===== src/rtl/array_drain_deskew.sv =====
// Drain-side collector for the systolic array: deskews the staggered column sums,
// requantizes them with shift/round/saturate, and queues rows in a small drop-on-full FIFO.
module array_drain_deskew #(
  parameter int COLS          = 4,
  parameter int ACC_WIDTH     = 24,
  parameter int OUT_WIDTH     = 8,
  parameter int DEPTH         = 4,
  parameter int ROWS_PER_TILE = 4
) (
  input  logic                          clk,
  input  logic                          rst_n,
  input  logic                          i_clear,
  input  logic                          i_valid,
  input  logic [COLS*ACC_WIDTH-1:0]     i_y_p,
  input  logic [4:0]                    i_shift,
  input  logic                          i_ready,
  output logic                          o_valid,
  output logic [COLS*OUT_WIDTH-1:0]     o_data,
  output logic                          o_last,
  output logic                          o_overflow
);

  localparam int AW = $clog2(DEPTH);
  localparam int TW = (ROWS_PER_TILE > 1) ? $clog2(ROWS_PER_TILE) : 1;
  localparam logic [TW-1:0] TILE_LAST = TW'(ROWS_PER_TILE - 1);
  localparam int RW = COLS*OUT_WIDTH + 1;
  localparam logic signed [ACC_WIDTH:0] SAT_HI = (ACC_WIDTH+1)'(2**(OUT_WIDTH-1) - 1);
  localparam logic signed [ACC_WIDTH:0] SAT_LO = ~SAT_HI;

  function automatic logic [OUT_WIDTH-1:0] requant(input logic [ACC_WIDTH-1:0] x,
                                                   input logic [4:0] sh);
    logic signed [ACC_WIDTH:0] ext;
    logic signed [ACC_WIDTH:0] one;
    logic signed [ACC_WIDTH:0] r;
    int s;
    s   = (int'(sh) > ACC_WIDTH-1) ? ACC_WIDTH-1 : int'(sh);
    ext = {x[ACC_WIDTH-1], x};
    one = (ACC_WIDTH+1)'(1);
    if (s > 0) r = (ext + (one <<< (s-1))) >>> s;
    else       r = ext;
    if (r > SAT_HI)      r = SAT_HI;
    else if (r < SAT_LO) r = SAT_LO;
    return r[OUT_WIDTH-1:0];
  endfunction

  // Deskew: column j is sampled j cycles late, so it gets COLS-j stages.
  logic [COLS-1:0]      dv;
  logic [ACC_WIDTH-1:0] aligned [COLS];

  always_ff @(posedge clk or negedge rst_n) begin
    if (!rst_n) begin
      dv <= '0;
    end else if (i_clear) begin
      dv <= '0;
    end else begin
      dv[0] <= i_valid;
      for (int k = 1; k < COLS; k++) dv[k] <= dv[k-1];
    end
  end

  for (genvar j = 0; j < COLS; j++) begin : g_col
    logic [ACC_WIDTH-1:0] pipe [COLS-j];
    always_ff @(posedge clk) begin
      pipe[0] <= i_y_p[j*ACC_WIDTH +: ACC_WIDTH];
      for (int k = 1; k < COLS-j; k++) pipe[k] <= pipe[k-1];
    end
    assign aligned[j] = pipe[COLS-1-j];
  end

  logic [COLS*OUT_WIDTH-1:0] q_data;
  logic                      q_valid;
  logic                      q_last;
  logic [TW-1:0]             tile_cnt;

  always_ff @(posedge clk) begin
    for (int j = 0; j < COLS; j++)
      q_data[j*OUT_WIDTH +: OUT_WIDTH] <= requant(aligned[j], i_shift);
  end

  // Tile framing counts every requantized row, dropped or not.
  always_ff @(posedge clk or negedge rst_n) begin
    if (!rst_n) begin
      q_valid  <= 1'b0;
      q_last   <= 1'b0;
      tile_cnt <= '0;
    end else if (i_clear) begin
      q_valid  <= 1'b0;
      q_last   <= 1'b0;
      tile_cnt <= '0;
    end else begin
      q_valid <= dv[COLS-1];
      if (dv[COLS-1]) begin
        q_last   <= (tile_cnt == TILE_LAST);
        tile_cnt <= (tile_cnt == TILE_LAST) ? '0 : tile_cnt + TW'(1);
      end
    end
  end

  logic [AW:0]   wr_ptr;
  logic [AW:0]   rd_ptr;
  logic [RW-1:0] mem [DEPTH];
  logic [RW-1:0] head;
  logic          empty;
  logic          full;
  logic          pop;
  logic          push;
  logic          drop;

  assign empty = (wr_ptr == rd_ptr);
  assign full  = (wr_ptr[AW] != rd_ptr[AW]) && (wr_ptr[AW-1:0] == rd_ptr[AW-1:0]);
  assign pop   = !empty && i_ready;
  assign push  = q_valid && (!full || pop);
  assign drop  = q_valid && full && !pop;
  assign head  = mem[rd_ptr[AW-1:0]];

  always_ff @(posedge clk) begin
    if (push && !i_clear) mem[wr_ptr[AW-1:0]] <= {q_last, q_data};
  end

  always_ff @(posedge clk or negedge rst_n) begin
    if (!rst_n) begin
      wr_ptr     <= '0;
      rd_ptr     <= '0;
      o_overflow <= 1'b0;
    end else if (i_clear) begin
      wr_ptr     <= '0;
      rd_ptr     <= '0;
      o_overflow <= 1'b0;
    end else begin
      if (push) wr_ptr <= wr_ptr + (AW+1)'(1);
      if (pop)  rd_ptr <= rd_ptr + (AW+1)'(1);
      if (drop) o_overflow <= 1'b1;
    end
  end

  // Head is masked while empty so the outputs read zero after reset or clear.
  assign o_valid = !empty;
  assign o_data  = empty ? '0 : head[COLS*OUT_WIDTH-1:0];
  assign o_last  = !empty && head[RW-1];

endmodule


===== config.mk =====
export PLATFORM = ihp-sg13g2
export DESIGN_NAME = array_drain_deskew
export DESIGN_NICKNAME = d
export VERILOG_FILES = /design/src/rtl/array_drain_deskew.sv
export SDC_FILE = /design/constraint.sdc
export NUM_CORES = 1
export LEC_CHECK = 0
export ABC_AREA = 1
export ABC_CLOCK_PERIOD_IN_PS = 7190
export BUFFER_PORTS_ARGS = -buffer_cell sg13g2_buf_2
export CORE_MARGIN = 25
export CORE_UTILIZATION = 65
export DETAILED_ROUTE_END_ITERATION = 12
export PLACE_DENSITY = 0.88
export SYNTH_ARGS = -nofsm -noshare
export SYNTH_HDL_FRONTEND = slang
export SYNTH_SLANG_ARGS = --single-unit
export TNS_END_PERCENT = 20

===== constraint.sdc =====
create_clock -name clk -period 7.19 [get_ports clk]
set_input_delay 0.719 -clock clk [delete_from_list [all_inputs] [get_ports clk]]
set_output_delay 0.719 -clock clk [all_outputs]
set_load 0.02 [all_outputs]

---- Yosys cells after proc, flatten, opt, wreduce, memory -nomap -nowiden ----
Memories as Yosys holds them, arrays and structs flattened.
Cells that the tools add are included.
storage, ports and cells
  bits of input ports ..................... 106
  logic and storage cells ................. 84
  memory bits (writable) .................. 372
  output and inout port bits .............. 35
  bits in registers ....................... 47
  memories kept ........................... 5
memory list
  memory         depth  bits a word  rd ports  clocked after memory_dff  wr ports  RTL line  RTL
  mem            4      33           1         0                         1         101       logic [RW-1:0] mem [DEPTH];
  g_col[0].pipe  4      24           4         0                         4         62        logic [ACC_WIDTH-1:0] pipe [COLS-j];
  g_col[1].pipe  3      24           3         0                         3         62
  g_col[2].pipe  2      24           2         0                         2         62
  g_col[3].pipe  1      24           1         0                         1         62
cells by class
  equal/unequal tests ..................... 4
  reductions and logical operators ........ 16
  mux-type cells .......................... 25
  shifts and indexed selects .............. 5
  $lt $le $gt $ge ......................... 10
  add/sub/neg operators ................... 8
operator list
  operator                  count
  $add A24 B25 Y25          4
  $gt A25 B8 Y1 const B     4
  $lt A25 B8 Y1 const B     4
  $mux W25                  4
  $sshr A25 B32 Y25         3
  $mux W32                  1
  $mux W8                   4
  $sshl A2 B32 Y25 const A  1
  $sshr A25 B5 Y25          1
  $mux W3                   4
  $reduce_bool A2 Y1        4
  $logic_and A1 B1 Y1       7
  $mux W1                   7
  $add A3 B1 Y3 const B     2
  $mux W2                   3
  $sub A5 B1 Y6 const B     1
  $gt A5 B1 Y1 const B      1
  $gt A5 B5 Y1 const B      1
  $mux W5                   1
  $logic_not A1 Y1          4
  $mux W4                   1
  $eq A3 B3 Y1              1
  $add A2 B1 Y2 const B     1
  $eq A2 B2 Y1              1
  3 further kinds           3

---- Longest topological paths before layout ----
Gate-level depths: netlist of run 1.
  depth after elaboration ................. 9
  gate-level depth with buffers ........... 51
  mapped depth without buffers ............ 47

---- Worst setup path after synthesis of run 1 ----
Ideal clock, no wire load.
  path type ............................... input -> register
  start ................................... input port i_shift[3]
  end ..................................... register q_data[24]
  stages on the path ...................... 50
  path slack .............................. 3,044 ps
  path buffers ............................ 5
  setup time .............................. 129 ps
  arrival time ............................ 4,017 ps
  required time ........................... 7,061 ps
  cell sequence ........................... buf_16 -> nand2_2 -> nand3_1 -> buf_4 -> nor2_2 -> nand2_2 -> nand2_2 -> nand3_1 -> buf_8 -> xnor2_1 -> nand2_2 -> nand2_2 -> nand3_1 -> nand2_2 -> nand2_2 -> nand2_2 -> nand3_1 -> nand2_2 -> (+14 left out) -> nand2_2 -> nand2_2 -> buf_8 -> nand2_1 -> nand2_1 -> nand3_1 -> nand2_2 -> nand2_1 -> nand2_2 -> nand2_1 -> nand2_1 -> nor2b_1 -> nand2_1 -> nand2_1 -> nand2_1 -> nand2_2 -> buf_8 -> a21oi_2
between the ends
  longest elaborated chain between the ends .. 9
  elaborated cells on any way between the ends .. 11
  those cells by class .................... add/sub: 2; order compare: 4; shift: 2; mux: 3
ends and longest elaborated chain
  element                          RTL line  RTL
  from (decl)                      15        input logic [4:0] i_shift,
  $gt A5 B5 Y1                     36        s = (int'(sh) > ACC_WIDTH-1) ? ACC_WIDTH-1 : int'(sh);
  $mux W5 *                        36
  $sub A5 B1 Y6                    39        if (s > 0) r = (ext + (one <<< (s-1))) >>> s;
  $sshl A2 B32 Y25                 39
  $add A24 B25 Y25                 39
  $sshr A25 B5 Y25                 39
  $mux W25 *                       39
  $lt A25 B8 Y1                    42        else if (r < SAT_LO) r = SAT_LO;
  $mux W8                          42
  to (signal, indexed assignment)  77        q_data[j*OUT_WIDTH +: OUT_WIDTH] <= requant(aligned[j], i_shift);
  to (decl)                        70        logic [COLS*OUT_WIDTH-1:0] q_data;
Mark *: on every way between the ends. The rest lies on a longest branch, timed or not.
A chain may end at the register's enable or synchronous reset.

---- Worst setup path after layout of run 1 ----
  start ................................... input port i_shift[4]
  end ..................................... register q_data[21]
between the ends
  longest elaborated chain between the ends .. 9
  elaborated cells on any way between the ends .. 11
  those cells by class .................... add/sub: 2; order compare: 4; shift: 2; mux: 3
ends and longest elaborated chain
  element            RTL line
  $gt A5 B5 Y1       36
  $mux W5 *          36
  $sub A5 B1 Y6      39
  $sshl A2 B32 Y25   39
  $add A24 B25 Y25   39
  $sshr A25 B32 Y25  39
  $mux W25 *         39
  $lt A25 B8 Y1      42
  $mux W8            42
Marks and branches as above.

==> out/qor_table.md, run 1 <==
| Quantity | Value | Unit |
|:---|:---|:---|
| Via count of the first global-routing pass | 20760 | - |
| Maximum number of pins on one net before global-route repair | 9 | - |
| # rows | 68 | - |
| Reg-to-reg startpoint | g_col[2].pipe[0][24]$_DFF_P_ | - |
| Post-DRT Antenna Nets | 0 | - |
| Max Slew Vio Count | 0 | - |
| First-pass GRT wire length | 133800 | um |
| Floorplan die width | 310.8 | um |
| Arrival time reported for the critical path endpoint | 5300 | ps |
| Worst reg2reg endpoint | q_data[21]$_SDFF_PN1_ | - |
| Number of buffers inserted during clock tree synthesis | 62 | - |
| Count of instances resized after the clock tree is built | 0 | - |
| Std-Cell Core Area | 0.06687 | mm2 |
| Cell at the root of the clock tree | sg13g2_buf_8 | - |
| Slack of the critical path | 2110 | ps |
| Max VDD drop | 0.002065 | V |
| Crit path kind | input port to flop | - |
| Share of the core filled with cells in the final layout | 0.7416 | - |
| Drt pass-1 iters | 5 | - |
| Setup slack of the most critical reg-to-reg path | 3410 | ps |
| Worst-margin pin slew | 483.4 | ps |
| Clk sinks | 419 | - |
| Data required, critical path | 7410 | ps |
| Storage element area | 0.02053 | mm2 |
| Total Routing Usage GR | 0.1128 | - |
| Nets | 3748 | - |
| Largest stage delay, worst path | 350 | ps |
| Static leakage power | 1407 | nW |
| Cell area after synthesis | 0.04421 | mm2 |
| Half-perimeter wire length after detailed placement | 68340 | um |
| Final critical-path required period | 5080 | ps |
| CTS tree | built | - |
| CTS Buffer Depth | 3 | - |
| Endpoint type of the worst setup path | flop | - |
| Tapcell count | 0 | - |
| Yosys warnings | 2 | - |
| Detailed Route WL | 86020 | um |
| Buffer count from post-CTS setup fixing | 0 | - |
| IO Port Bufs | 140 | - |
| Final RePlAce weighted congestion | 0.6221 | - |
| Worst Hold Class | flop to flop | - |
| Area delta synth->final | 12.18 | % |
| Initial Util | 0.6611 | - |
| # diodes | 0 | - |
| Worst reg-to-reg path cell count | 37 | - |
| Fmax achieved | 0.1969 | GHz |
| Via density per instance | 6.000 | - |
| Number of maximum-capacitance constraint violations | 0 | - |
| Worst Skew | 10.98 | ps |
| Top-level I/O count | 141 | - |
| Number of max-fanout violations in the final report | 0 | - |
| Maximum fanout encountered on the critical timing path | 7 | - |
| Residual overflow from global routing | 0 | - |
| Post-detailed-route wirelength per cell | 23.61 | um |
| Die boundary height | 310.8 | um |
| Fraction of layout cells with a size suffix above 1 | 0.1180 | - |
| Number of cells produced by synthesis | 3005 | - |
| Number of vias after detailed routing | 21870 | - |
| Power consumption | 0.005753 | W |
| Cell mode on critical path | sg13g2_nand2_2 | - |
| Avg Inst Size Synth | 14.71 | um2 |
| Slew headroom | 0.8072 | - |
| Setup Viol. Count Final | 0 | - |
| Total power density per cell area | 116.0 | mW/mm2 |
| Sum Neg Setup Slack | 0 | ps |
| Fill cell total of the finished layout | 2936 | - |
| WHS Path Cells | 0 | - |
| Worst-Skew Late Latency | 350 | ps |
| Area used by multi-input combinational logic | 0.01899 | mm2 |
| Initial antenna violation count | 0 | - |
| DRC violation count after routing | 0 | - |
| Die Area | 0.09659 | mm2 |
| Slowest cell on the critical path | sg13g2_nand3_1 | - |
| Type of element launching the critical path | input port | - |
| Startpoint of the tightest hold check path | g_col[1].pipe[0][4]$_DFF_P_ | - |
| Post-synth cell types | 38 | - |
| Setup repair after global routing missed its margin | no | - |
| Worst slack at placement | 1896 | ps |
| Number of DRC markers after the initial detailed-route iteration | 1695 | - |
| Clock input transition at the sequential cells of the worst setup and hold paths | 30 | ps |
| Share of the cycle needed by the critical path after routing | 0.7065 | - |
| Register bit total from synthesis | 419 | - |
| Sequential fraction of the synthesis area | 0.4643 | - |
| Number of endpoints with negative hold slack in the final report | 0 | - |
| Status | finished, final reports clean | - |
| Hold path endpoint | g_col[1].pipe[0][28]$_DFF_P_ | - |
| Count of H-tree levels built during CTS | 3 | - |
| Post-cts hold buffer count | 0 | - |
-- cells in the mapped netlist --
master                count  area (um2)
sg13g2_a21o_1            29       368.3
sg13g2_a21oi_1          229        2077
sg13g2_a21oi_2           22       319.3
sg13g2_a221oi_1          49       711.2
sg13g2_a22oi_1           20       217.0
sg13g2_and2_1            38       344.7
sg13g2_and3_1             2       25.40
sg13g2_buf_1             80       580.6
sg13g2_buf_16            30        1361
sg13g2_buf_2              3       27.22
sg13g2_buf_4             16       232.2
sg13g2_buf_8             34       802.0
sg13g2_dfrbpq_1         419       20530
sg13g2_dlygate4sd2_1      1       14.52
sg13g2_inv_1            262        1426
sg13g2_inv_2             17       123.4
sg13g2_inv_4             11       119.8
sg13g2_mux2_1            11       199.6
sg13g2_mux2_2             1       19.96
sg13g2_nand2_1          520        3774
sg13g2_nand2_2          141        1535
sg13g2_nand2b_1          60       544.3
sg13g2_nand2b_2           2       29.03
sg13g2_nand3_1          201        1823
sg13g2_nand3b_1           5       63.50
sg13g2_nand4_1            5       54.43
sg13g2_nor2_1           341        2475
sg13g2_nor2_2            18       196.0
sg13g2_nor2b_1          106       961.6
sg13g2_nor2b_2           10       127.0
sg13g2_nor3_1             9       81.65
sg13g2_nor3_2             1       16.33
sg13g2_nor4_1             1       10.89
sg13g2_nor4_2             1       21.77
sg13g2_o21ai_1          275        2495
sg13g2_tiehi              1       7.258
sg13g2_xnor2_1           23       333.8
sg13g2_xor2_1            11       159.7
-- critical path, delay by kind of cell --
kind	cells	cell delay, ps
AND/OR/NAND/NOR	36	3750
AO/OA/AOI/OAI	2	320
buffers and inverters	3	300
XOR/XNOR	1	210
-- cell usage in the layout, fill, tap and decap left out, types with 20 or more instances in the layout --
master and instances:
sg13g2_o21ai_1 275, sg13g2_a22oi_1 20, sg13g2_inv_1 262, sg13g2_a221oi_1 49, sg13g2_nand2b_1 60, sg13g2_nand3_1 201
sg13g2_buf_1 194, sg13g2_xnor2_1 23, sg13g2_nand2_1 520, sg13g2_and2_1 38, sg13g2_a21o_1 29, sg13g2_buf_16 57
sg13g2_a21oi_2 22, sg13g2_tiehi 404, sg13g2_nand2_2 141, sg13g2_dfrbpq_1 419, sg13g2_nor2b_1 106, sg13g2_a21oi_1 229
sg13g2_nor2_1 341, sg13g2_buf_2 140
-- flip-flops by register name (all words and copies together) (netlist names) --
signal      count
tile_cnt        2
q_valid         1
o_overflow      1
wr_ptr          3
dv              4
g_col.pipe    240
q_last          1
rd_ptr          3
q_data         32
mem           132
-- cell families (layout without fill, tap and decap cells) --
kind of cell           Yosys count  in the layout  share of synthesized area
flip-flops                     419            419                     0.4643
AND/OR/NAND/NOR               1461           1461                     0.2734
other                            1            404                  0.0001642
XOR/XNOR                        34             34                    0.01116
buffers and inverters          454            690                     0.1060
multiplexers                    12             12                   0.004966
AO/OA/AOI/OAI                  624            624                     0.1400
-- how the worst max path moves through the flow --
stage | from | end | slack (ps) | cells after the start
after floorplan | i_shift[3] | q_data[24]$_SDFF_PN1_ | 3040 | 50
after global placement | i_shift[4] | q_data[24]$_SDFF_PN1_ | 2130 | 47
after detailed placement | i_shift[4] | q_data[21]$_SDFF_PN1_ | 1900 | 42
after CTS | i_shift[4] | q_data[21]$_SDFF_PN1_ | 2270 | 42
after global routing | i_shift[4] | q_data[21]$_SDFF_PN1_ | 1700 | 42
final | i_shift[4] | q_data[21]$_SDFF_PN1_ | 2110 | 42
-- report_power, final --
part | internal (W) | switching, W | total [W]
Clock | 0.00123 | 0.000632 | 0.00187
Combinational | 0.000197 | 0.000397 | 0.000594
Sequential | 0.00326 | 0.0000356 | 0.00329
-- area by class of cell --
| cell class | count | area share |
|---|---|---|
| repair buffers | 334 | 0.05400 |
| flip-flops and latches | 419 | 0.4139 |
| multi-input cells | 2131 | 0.3829 |
| clock buffers | 66 | 0.05642 |
| tie cells | 404 | 0.05913 |
| inverters | 290 | 0.03366 |
-- metrics by stage --
stage | instances | instance area, um2 | hold slack [ps]
finish | 3644 | 49590 | 189.5
global route | 3644 | 49590 | 190.9
CTS | 3644 | 49590 | 180.3
detailed placement | 3578 | 46790 | 184.2
global placement | 3578 | 46790 | 183.6
floorplan | 3408 | 47130 | 183.6
-- layer usage --
layer   vias to the layer above  wire length [um]  part of all wire  GRT usage
Metal5                        -               392            0.0046  0.0007730
Metal3                     1170             34190              0.40     0.1620
Metal2                     9703             43090              0.50     0.2881
Metal4                       71              8349             0.097    0.01451
Metal1                    10920                 -                 -          -
No activity file was read; power rests on OpenSTA's default activity.
==> inputs of run 2 (changes only) <==
Settings changed: ABC_CLOCK_PERIOD_IN_PS 7190 to 4150, CORE_UTILIZATION 65 to 56, PLACE_DENSITY 0.88 to 0.8.
Clock period 7.19 ns to 4.15 ns, I/O delays scaled along.
==> run 2 against run 1 <==
  * Wire length increased by 0.21%
  * Clock power increased by 84%
  * Non-clock buffer count increased by 338
==> out/qor_table.md, run 2 (same netlist as run 1, synthesis figures left out) <==
| Quantity | Value | Unit | Delta |
|:---|:---|:---|:---|
| Count of H-tree levels built during CTS | 3 | - | unchanged |
| # diodes | 0 | - | unchanged |
| Floorplan die width | 331.0 | um | +6.5% |
| Max VDD drop | 0.003007 | V | +46% |
| DRC violation count after routing | 0 | - | unchanged |
| Number of buffers inserted during clock tree synthesis | 62 | - | unchanged |
| Residual overflow from global routing | 0 | - | unchanged |
| CTS tree | built | - |  |
| # rows | 73 | - | +7.4% |
| Status | finished, final reports clean | - |  |
| Die boundary height | 331.0 | um | +6.5% |
| Total Routing Usage GR | 0.1006 | - | -0.01220 |
| Worst Hold Class | flop to flop | - |  |
| Reg-to-reg startpoint | g_col[1].pipe[0][48]$_DFF_P_ | - |  |
| Std-Cell Core Area | 0.07735 | mm2 | +16% |
| Crit path kind | input port to flop | - |  |
| Worst Skew | 9.164 | ps | -1.815 ps |
| Largest stage delay, worst path | 150 | ps | -200 ps |
| Most common cell after layout, fill and taps aside | sg13g2_buf_1 | - |  |
| Setup repair after global routing missed its margin | yes | - |  |
| Clock input transition at the sequential cells of the worst setup and hold paths | 20 | ps | about the same |
| Arrival time reported for the critical path endpoint | 4290 | ps | -1010 ps |
| Storage element area | 0.02053 | mm2 | unchanged |
| Fraction of layout cells with a size suffix above 1 | 0.1371 | - | +0.01911 |
| Placement Cell Area | 0.04897 | mm2 | +4.7% |
| Maximum number of pins on one net before global-route repair | 9 | - | unchanged |
| Share of the cycle needed by the critical path after routing | 0.9959 | - |  |
| Power consumption | 0.01028 | W | +79% |
| Slack of the critical path | 16.89 | ps | -2093 ps |
| Number of buffer and inverter instances along the worst setup path | 4 | - | +1 |
| Drt pass-1 iters | 5 | - | unchanged |
| Worst-margin pin slew | 441.1 | ps | -42.26 ps |
| Share of the core filled with cells in the final layout | 0.6835 | - | -0.05806 |
| Half-perimeter wire length after detailed placement | 68670 | um | +0.49% |
| Post-Layout Cell Count | 3982 | - | +9.3% |
| IO Port Bufs | 140 | - | unchanged |
| Cell at the root of the clock tree | sg13g2_buf_16 | - |  |
| Startpoint of the worst setup timing path | i_shift[4] | - |  |
| Setup slack of the most critical reg-to-reg path | 570 | ps | -2840 ps |
| Worst slack at placement | -234.0 | ps | -2130 ps |
| Most used cells in the layout excluding fill and tap cells | sg13g2_buf_1 (498), sg13g2_nand2_1 (467), sg13g2_dfrbpq_1 (419), sg13g2_tiehi (404), sg13g2_nor2_1 (328) | - |  |
| Cell mode on critical path | sg13g2_nand2_2 | - |  |
| Top-level I/O count | 141 | - | unchanged |
| Destination of the critical timing path | q_data[1]$_SDFF_PN1_ | - |  |
| Final RePlAce weighted congestion | 0.5505 | - | -12% |
| Max Slew Vio Count | 0 | - | unchanged |
| Endpoint type of the worst setup path | flop | - |  |
| Nets | 4086 | - | +9.0% |
| Post-detailed-route wirelength per cell | 21.65 | um | -8.3% |
| Slew headroom | 0.8241 | - | +0.01685 |
| Area used by multi-input combinational logic | 0.01931 | mm2 | +1.7% |
| Fill cell total of the finished layout | 3841 | - | +31% |
| Fmax achieved | 0.2419 | GHz |  |
| Type of element launching the critical path | input port | - |  |
| Clk sinks | 419 | - | unchanged |
| CTS Buffer Depth | 3 | - | unchanged |
| Post-cts hold buffer count | 0 | - | unchanged |
| Number of gates on the worst path with buffers counted | 45 | - | +7.1% |
| Number of endpoints with negative hold slack in the final report | 0 | - | unchanged |
| Number of DRC markers after the initial detailed-route iteration | 1376 | - | -19% |
| Tapcell count | 0 | - | unchanged |
| Initial antenna violation count | 0 | - | unchanged |
| Cell count after placement | 3868 | - | +8.1% |
| Initial Util | 0.5715 | - | -0.08956 |
| Maximum fanout encountered on the critical timing path | 7 | - | unchanged |
| Static leakage power | 1851 | nW | +32% |
| Worst reg-to-reg path cell count | 37 | - | unchanged |
| Number of vias after detailed routing | 21790 | - | -0.36% |
| First-pass GRT wire length | 132400 | um | -1.1% |
| Via density per instance | 5.471 | - | -8.8% |
| Number of max-fanout violations in the final report | 0 | - | unchanged |
| Area delta synth->final | 19.60 | % |  |
| Setup Viol. Count Final | 0 | - | unchanged |
| Final standard cell area without fillers | 0.05287 | mm2 | +6.6% |
| Number of flip-flops under the largest register name | 240 | - | unchanged |
| Worst-Skew Late Latency | 290 | ps | -60 ps |
| Via count of the first global-routing pass | 21380 | - | +3.0% |
| Data required, critical path | 4310 | ps | -3100 ps |
| Total power density per cell area | 194.4 | mW/mm2 | +68% |
| Die Area | 0.1095 | mm2 | +13% |
| Detailed Route WL | 86190 | um | +0.21% |
| Post-DRT Antenna Nets | 0 | - | unchanged |
| Reg with most FFs | g_col.pipe | - |  |
| Final critical-path required period | 4133 | ps |  |
| Worst reg2reg endpoint | q_data[13]$_SDFF_PN1_ | - |  |
| CP delay by family, top | simple AND/OR/NAND/NOR gates | - |  |
| Slowest cell on the critical path | sg13g2_xnor2_1 | - |  |
| Number of maximum-capacitance constraint violations | 0 | - | unchanged |
[run 2: changes by cell type in the layout (fill, tap and decap cells not counted), sizes merged]
cell / change
buf: +338
[run 2: report_power, final]
group	switching, W	internal (W)
combinational	0.000722	0.000420
clock	0.00113	0.00231
sequential	0.0000575	0.00564
total	0.00191	0.00837
[run 2: per-stage QoR]
| step | setup TNS, ps | hold WS, ps |
|---|---|---|
| floorplan | 0 | 183.6 |
| global placement | -3811 | 183.8 |
| detailed placement | -5328 | 184.2 |
| CTS | 0 | 156.0 |
| global route | -3799 | 150.2 |
| finish | 0 | 187.5 |
[run 2: cell type report]
type,count,share of cell area
clock buffers,66,0.05663
inverters,290,0.03178
multi-input cells,2131,0.3651
flip-flops and latches,419,0.3882
tie cells,404,0.05546
repair buffers,672,0.1027
[run 2: layer usage]
metal	global-route usage	vias up	routed length (um)	part of all wire
Metal5	0	-	61	0.00071
Metal4	0.004650	10	5630	0.065
Metal3	0.1607	735	36830	0.43
Metal2	0.2458	9455	43670	0.51
Metal1	-	11590	-	-
[run 2: timing repair]
action	in CTS	in global routing
setup buffers	0	48
setup endpoints to repair	0	28
gates resized for setup	0	110
[run 2: worst min-delay path by stage]
| stage | to | depth (start not counted) | slack, ps | start |
|---|---|---|---|---|
| 6_report | g_col[0].pipe[1][23]$_DFF_P_ | 0 | 190 | g_col[0].pipe[0][23]$_DFF_P_ |
| 5_1_grt | g_col[2].pipe[0][16]$_DFF_P_ | 1 | 150 | i_y_p[64] |
| 4_1_cts | g_col[2].pipe[0][0]$_DFF_P_ | 1 | 160 | i_y_p[48] |
| 3_5_place_dp | g_col[0].pipe[1][23]$_DFF_P_ | 0 | 180 | g_col[0].pipe[0][23]$_DFF_P_ |
| 3_3_place_gp | g_col[0].pipe[1][4]$_DFF_P_ | 0 | 180 | g_col[0].pipe[0][4]$_DFF_P_ |
| 2_1_floorplan | g_col[0].pipe[1][0]$_DFF_P_ | 0 | 180 | g_col[0].pipe[0][0]$_DFF_P_ |
[run 2: worst reg2reg max path, delay by kind of cell, from the launching register on]
kind | cells | stage delay [ps]
AOI/OAI and AO/OA | 2 | 170
buffers and inverters | 5 | 450
DFF | 1 | 210
and+or+nand+nor | 30 | 2610
==> inputs of run 3 (changes only) <==
Settings changed: ABC_AREA 1 to unset, CORE_UTILIZATION 56 to 57.
==> run 3 against run 2 <==
  * Synthesized cell count up 14%
  * Maximum frequency up 7.0%
  * Largest cell class is now multi-input combinational cells
  * Critical path depth down 22
  * First-iteration DRC count up 110%
  * Core utilization down 3.5 points
  * Highest routed layer unchanged
  * Clock skew down 1.1 ps
  * Sequential share of layout area down 4.4 points
==> out/qor_table.md, run 3 <==
| Quantity | Value | Unit | Delta |
|:---|:---|:---|:---|
| Floorplan die width | 355.2 | um | +7.3% |
| Residual overflow from global routing | 0 | - | unchanged |
| Via density per instance | 6.956 | - | +27% |
| Switching part of the total power | 0.2004 | - | +0.01498 |
| Post-cts hold buffer count | 0 | - | unchanged |
| Cells taking the most area after synthesis | sg13g2_dfrbpq_1 (39%), sg13g2_mux2_1 (7.3%), sg13g2_o21ai_1 (4.7%) | - |  |
| Number of cells produced by synthesis | 3434 | - | +14% |
| Post-detailed-route wirelength per cell | 33.01 | um | +53% |
| Most congested layer reported by global routing | Metal2 | - |  |
| Die Area | 0.1262 | mm2 | +15% |
| Max Slew Vio Count | 0 | - | unchanged |
| Number of flip-flops under the largest register name | 240 | - | unchanged |
| Detailed Route WL | 133700 | um | +55% |
| Tapcell count | 0 | - | unchanged |
| Metal2 Use GR | 0.3062 | - | +0.06039 |
| Clock input transition at the sequential cells of the worst setup and hold paths | 30 | ps | about the same |
| # rows | 80 | - | +9.6% |
| Number of buffers inserted during clock tree synthesis | 62 | - | unchanged |
| Reg with most FFs | g_col.pipe | - |  |
| Worst-Skew Late Latency | 300 | ps | about the same |
| Number of DRC markers after the initial detailed-route iteration | 2929 | - | +110% |
| Sum Neg Setup Slack | 0 | ps | unchanged |
| Drt pass-1 iters | 6 | - | +1 |
| Slew headroom | 0.4739 | - | -0.3502 |
| Fill cell total of the finished layout | 4534 | - | +18% |
| Cell at the root of the clock tree | sg13g2_buf_16 | - |  |
| CTS tree | built | - |  |
| Area delta synth->final | 12.36 | % |  |
| Via count of the first global-routing pass | 27070 | - | +27% |
| Most common cell after layout, fill and taps aside | sg13g2_buf_1 | - |  |
| Fmax achieved | 0.2588 | GHz | +7.0% |
| Share of the cycle needed by the critical path after routing | 0.9309 | - | -0.06498 |
| Data required, critical path | 4320 | ps | about the same |
| Maximum fanout encountered on the critical timing path | 8 | - | +1 |
| Maximum number of pins on one net before global-route repair | 9 | - | unchanged |
| Sequential fraction of the synthesis area | 0.3866 | - | -0.07774 |
| Count of instances resized after the clock tree is built | 0 | - | unchanged |
| CTS Buffer Depth | 3 | - | unchanged |
| Fraction of layout cells with a size suffix above 1 | 0.07183 | - | -0.06528 |
| Post-synth cell types | 43 | - | +13% |
| Total power density per cell area | 177.4 | mW/mm2 | -8.8% |
| Register bit total from synthesis | 419 | - | unchanged |
| Status | finished, final reports clean | - |  |
| Worst Skew | 8.082 | ps | -1.082 ps |
| Arrival time reported for the critical path endpoint | 4030 | ps | -260 ps |
| Number of vias after detailed routing | 28180 | - | +29% |
| First-pass GRT wire length | 196800 | um | +49% |
| Half-perimeter wire length after detailed placement | 108500 | um | +58% |
| Setup Viol. Count Final | 0 | - | unchanged |
| Worst-margin pin slew | 1319 | ps | +878.1 ps |
| Buffer count from post-CTS setup fixing | 0 | - | unchanged |
| Total Routing Usage GR | 0.1341 | - | +0.03349 |
| Most frequent cell after synthesis | sg13g2_dfrbpq_1 | - |  |
| Cell area after synthesis | 0.05310 | mm2 | +20% |
| Crit path kind | input port to flop | - |  |
| Initial antenna violation count | 0 | - | unchanged |
| Number of maximum-capacitance constraint violations | 0 | - | unchanged |
| Std-Cell Core Area | 0.09203 | mm2 | +19% |
| Final standard cell area without fillers | 0.05966 | mm2 | +13% |
| Number of endpoints with negative hold slack in the final report | 0 | - | unchanged |
| Static leakage power | 2377 | nW | +28% |
| Count of H-tree levels built during CTS | 3 | - | unchanged |
| Combinational cell fraction of total power | 0.133 | - | +0.022 |
| Worst Hold Class | flop to flop | - |  |
| Setup repair after global routing missed its margin | no | - |  |
| Yosys warnings | 2 | - | unchanged |
| DRC violation count after routing | 0 | - | unchanged |
| Setup slack of the most critical reg-to-reg path | 780 | ps | +210 ps |
| Type of element launching the critical path | input port | - |  |
| Final critical-path required period | 3863 | ps | -269.7 ps |
| Metal4 track utilization from global routing | 0.02750 | - | +0.02285 |
| Final RePlAce weighted congestion | 0.6397 | - | +16% |
| Max VDD drop | 0.01355 | V | +350% |
| Clk sinks | 419 | - | unchanged |
| Placement Cell Area | 0.05666 | mm2 | +16% |
| Nets | 4155 | - | +1.7% |
| WHS Path Cells | 0 | - | unchanged |
| Top-level I/O count | 141 | - | unchanged |
| Share of the core filled with cells in the final layout | 0.6483 | - | -0.03524 |
| Worst reg-to-reg path cell count | 19 | - | -49% |
| Internal cell power | 0.008459 | W | +1.1% |
| Part of the power in the clock network | 0.326 | - | -0.008 |
| Avg Inst Size Synth | 15.46 | um2 | +5.1% |
| Switching power summed over all nets | 0.002120 | W | +11% |
| Die boundary height | 355.2 | um | +7.3% |
| # diodes | 0 | - | unchanged |
| Leading cell types by count after synthesis | sg13g2_dfrbpq_1 (419), sg13g2_buf_1 (314), sg13g2_nor2_1 (296) | - |  |
| Share of the synthesized area in the top cell type | 0.3866 | - | -0.07774 |
| Most area-hungry cell type in the Yosys netlist | sg13g2_dfrbpq_1 | - |  |
| Dominant synthesized flop cell | sg13g2_dfrbpq_1 | - |  |
| Post-DRT Antenna Nets | 0 | - | unchanged |
| Number of max-fanout violations in the final report | 0 | - | unchanged |
| Endpoint type of the worst setup path | flop | - |  |
| IO Port Bufs | 140 | - | unchanged |
| Share of total power in sequential cells | 0.541 | - | -0.014 |
| Most used cells in the layout excluding fill and tap cells | sg13g2_buf_1 (420), sg13g2_dfrbpq_1 (419), sg13g2_tiehi (404), sg13g2_nor2_1 (296), sg13g2_o21ai_1 (277) | - |  |
| Initial Util | 0.5770 | - | +0.005476 |
| Metal3 global-route usage | 0.2106 | - | +0.04987 |
[run 3: path summary, 6_finish.rpt]
kind | from | to
worst max-delay path | i_shift[0] | q_data[13]$_SDFF_PN1_
worst min-delay path | g_col[1].pipe[0][2]$_DFF_P_ | g_col[1].pipe[0][26]$_DFF_P_
worst max register to register | g_col[2].pipe[0][24]$_DFF_P_ | q_data[22]$_SDFF_PN1_
worst min register to register | g_col[1].pipe[0][2]$_DFF_P_ | g_col[1].pipe[0][26]$_DFF_P_
max in group asynchronous | rst_n | wr_ptr[0]$_DFFE_PN0P_
min in group asynchronous | rst_n | dv[3]$_DFF_PN0_
[run 3: stage by stage]
stage / cells / hold slack [ps] / setup slack [ps] / power, W
after detailed placement: 3985 / 184.2 / 146.5 / 0.007100
final: 4051 / 187.4 / 286.6 / 0.01058
after CTS: 4051 / 120.6 / 514.1 / 0.01057
after global placement: 3985 / 183.8 / 181.7 / 0.007079
after floorplan: 3837 / 183.6 / 983.8 / 0.006689
after global routing: 4051 / 121.1 / 79.77 / 0.01088
[run 3: power groups by stage]
stage | sequential, W | clock (W) | combinational [W]
5_1_grt | 0.00574 | 0.00364 | 0.00150
3_5_place_dp | 0.00576 | 0 | 0.00134
3_3_place_gp | 0.00575 | 0 | 0.00132
2_1_floorplan | 0.00569 | 0 | 0.000999
6_report | 0.00573 | 0.00345 | 0.00140
4_1_cts | 0.00573 | 0.00350 | 0.00134
[run 3: cell families after synthesis]
| logic type | Yosys count | synth area share |
|---|---|---|
| mux | 265 | 0.1101 |
| compound gates | 800 | 0.1579 |
| flops | 419 | 0.3866 |
| buf+inv | 539 | 0.08564 |
| other cells | 1 | 0.0001367 |
| simple gates | 1258 | 0.2181 |
| xor+xnor | 152 | 0.04155 |
[run 3: metal layers]
metal   routed length, um  vias up
Metal1                  -    13330
Metal2              56800    12790
Metal3              57740     1894
Metal4              17280      167
Metal5               1914        -
[run 3: layout make-up]
type	count	area (um2)	area share
multi-input cells	2475	28020	0.4696
flip-flops and latches	419	20530	0.3441
repair buffers	599	4699	0.07877
clock buffers	66	2994	0.05018
tie cells	404	2932	0.04915
inverters	88	489.9	0.008212
[run 3: critical path: stages]
cell and delay [ps]:
sg13g2_buf_2 80, sg13g2_buf_1 120, sg13g2_buf_1 170, sg13g2_buf_1 180, sg13g2_nor3_2 260, sg13g2_and2_1 210
sg13g2_buf_1 200, sg13g2_xnor2_1 260, sg13g2_nand4_1 360, sg13g2_nor2_1 240, sg13g2_a221oi_1 210, sg13g2_nand3_1 110
sg13g2_and2_1 100, sg13g2_a221oi_1 130, sg13g2_buf_1 140, sg13g2_and2_1 80, sg13g2_or3_1 140, sg13g2_buf_1 70
sg13g2_nor2_1 60, sg13g2_nand4_1 180, sg13g2_o21ai_1 130, sg13g2_buf_2 120, sg13g2_o21ai_1 60
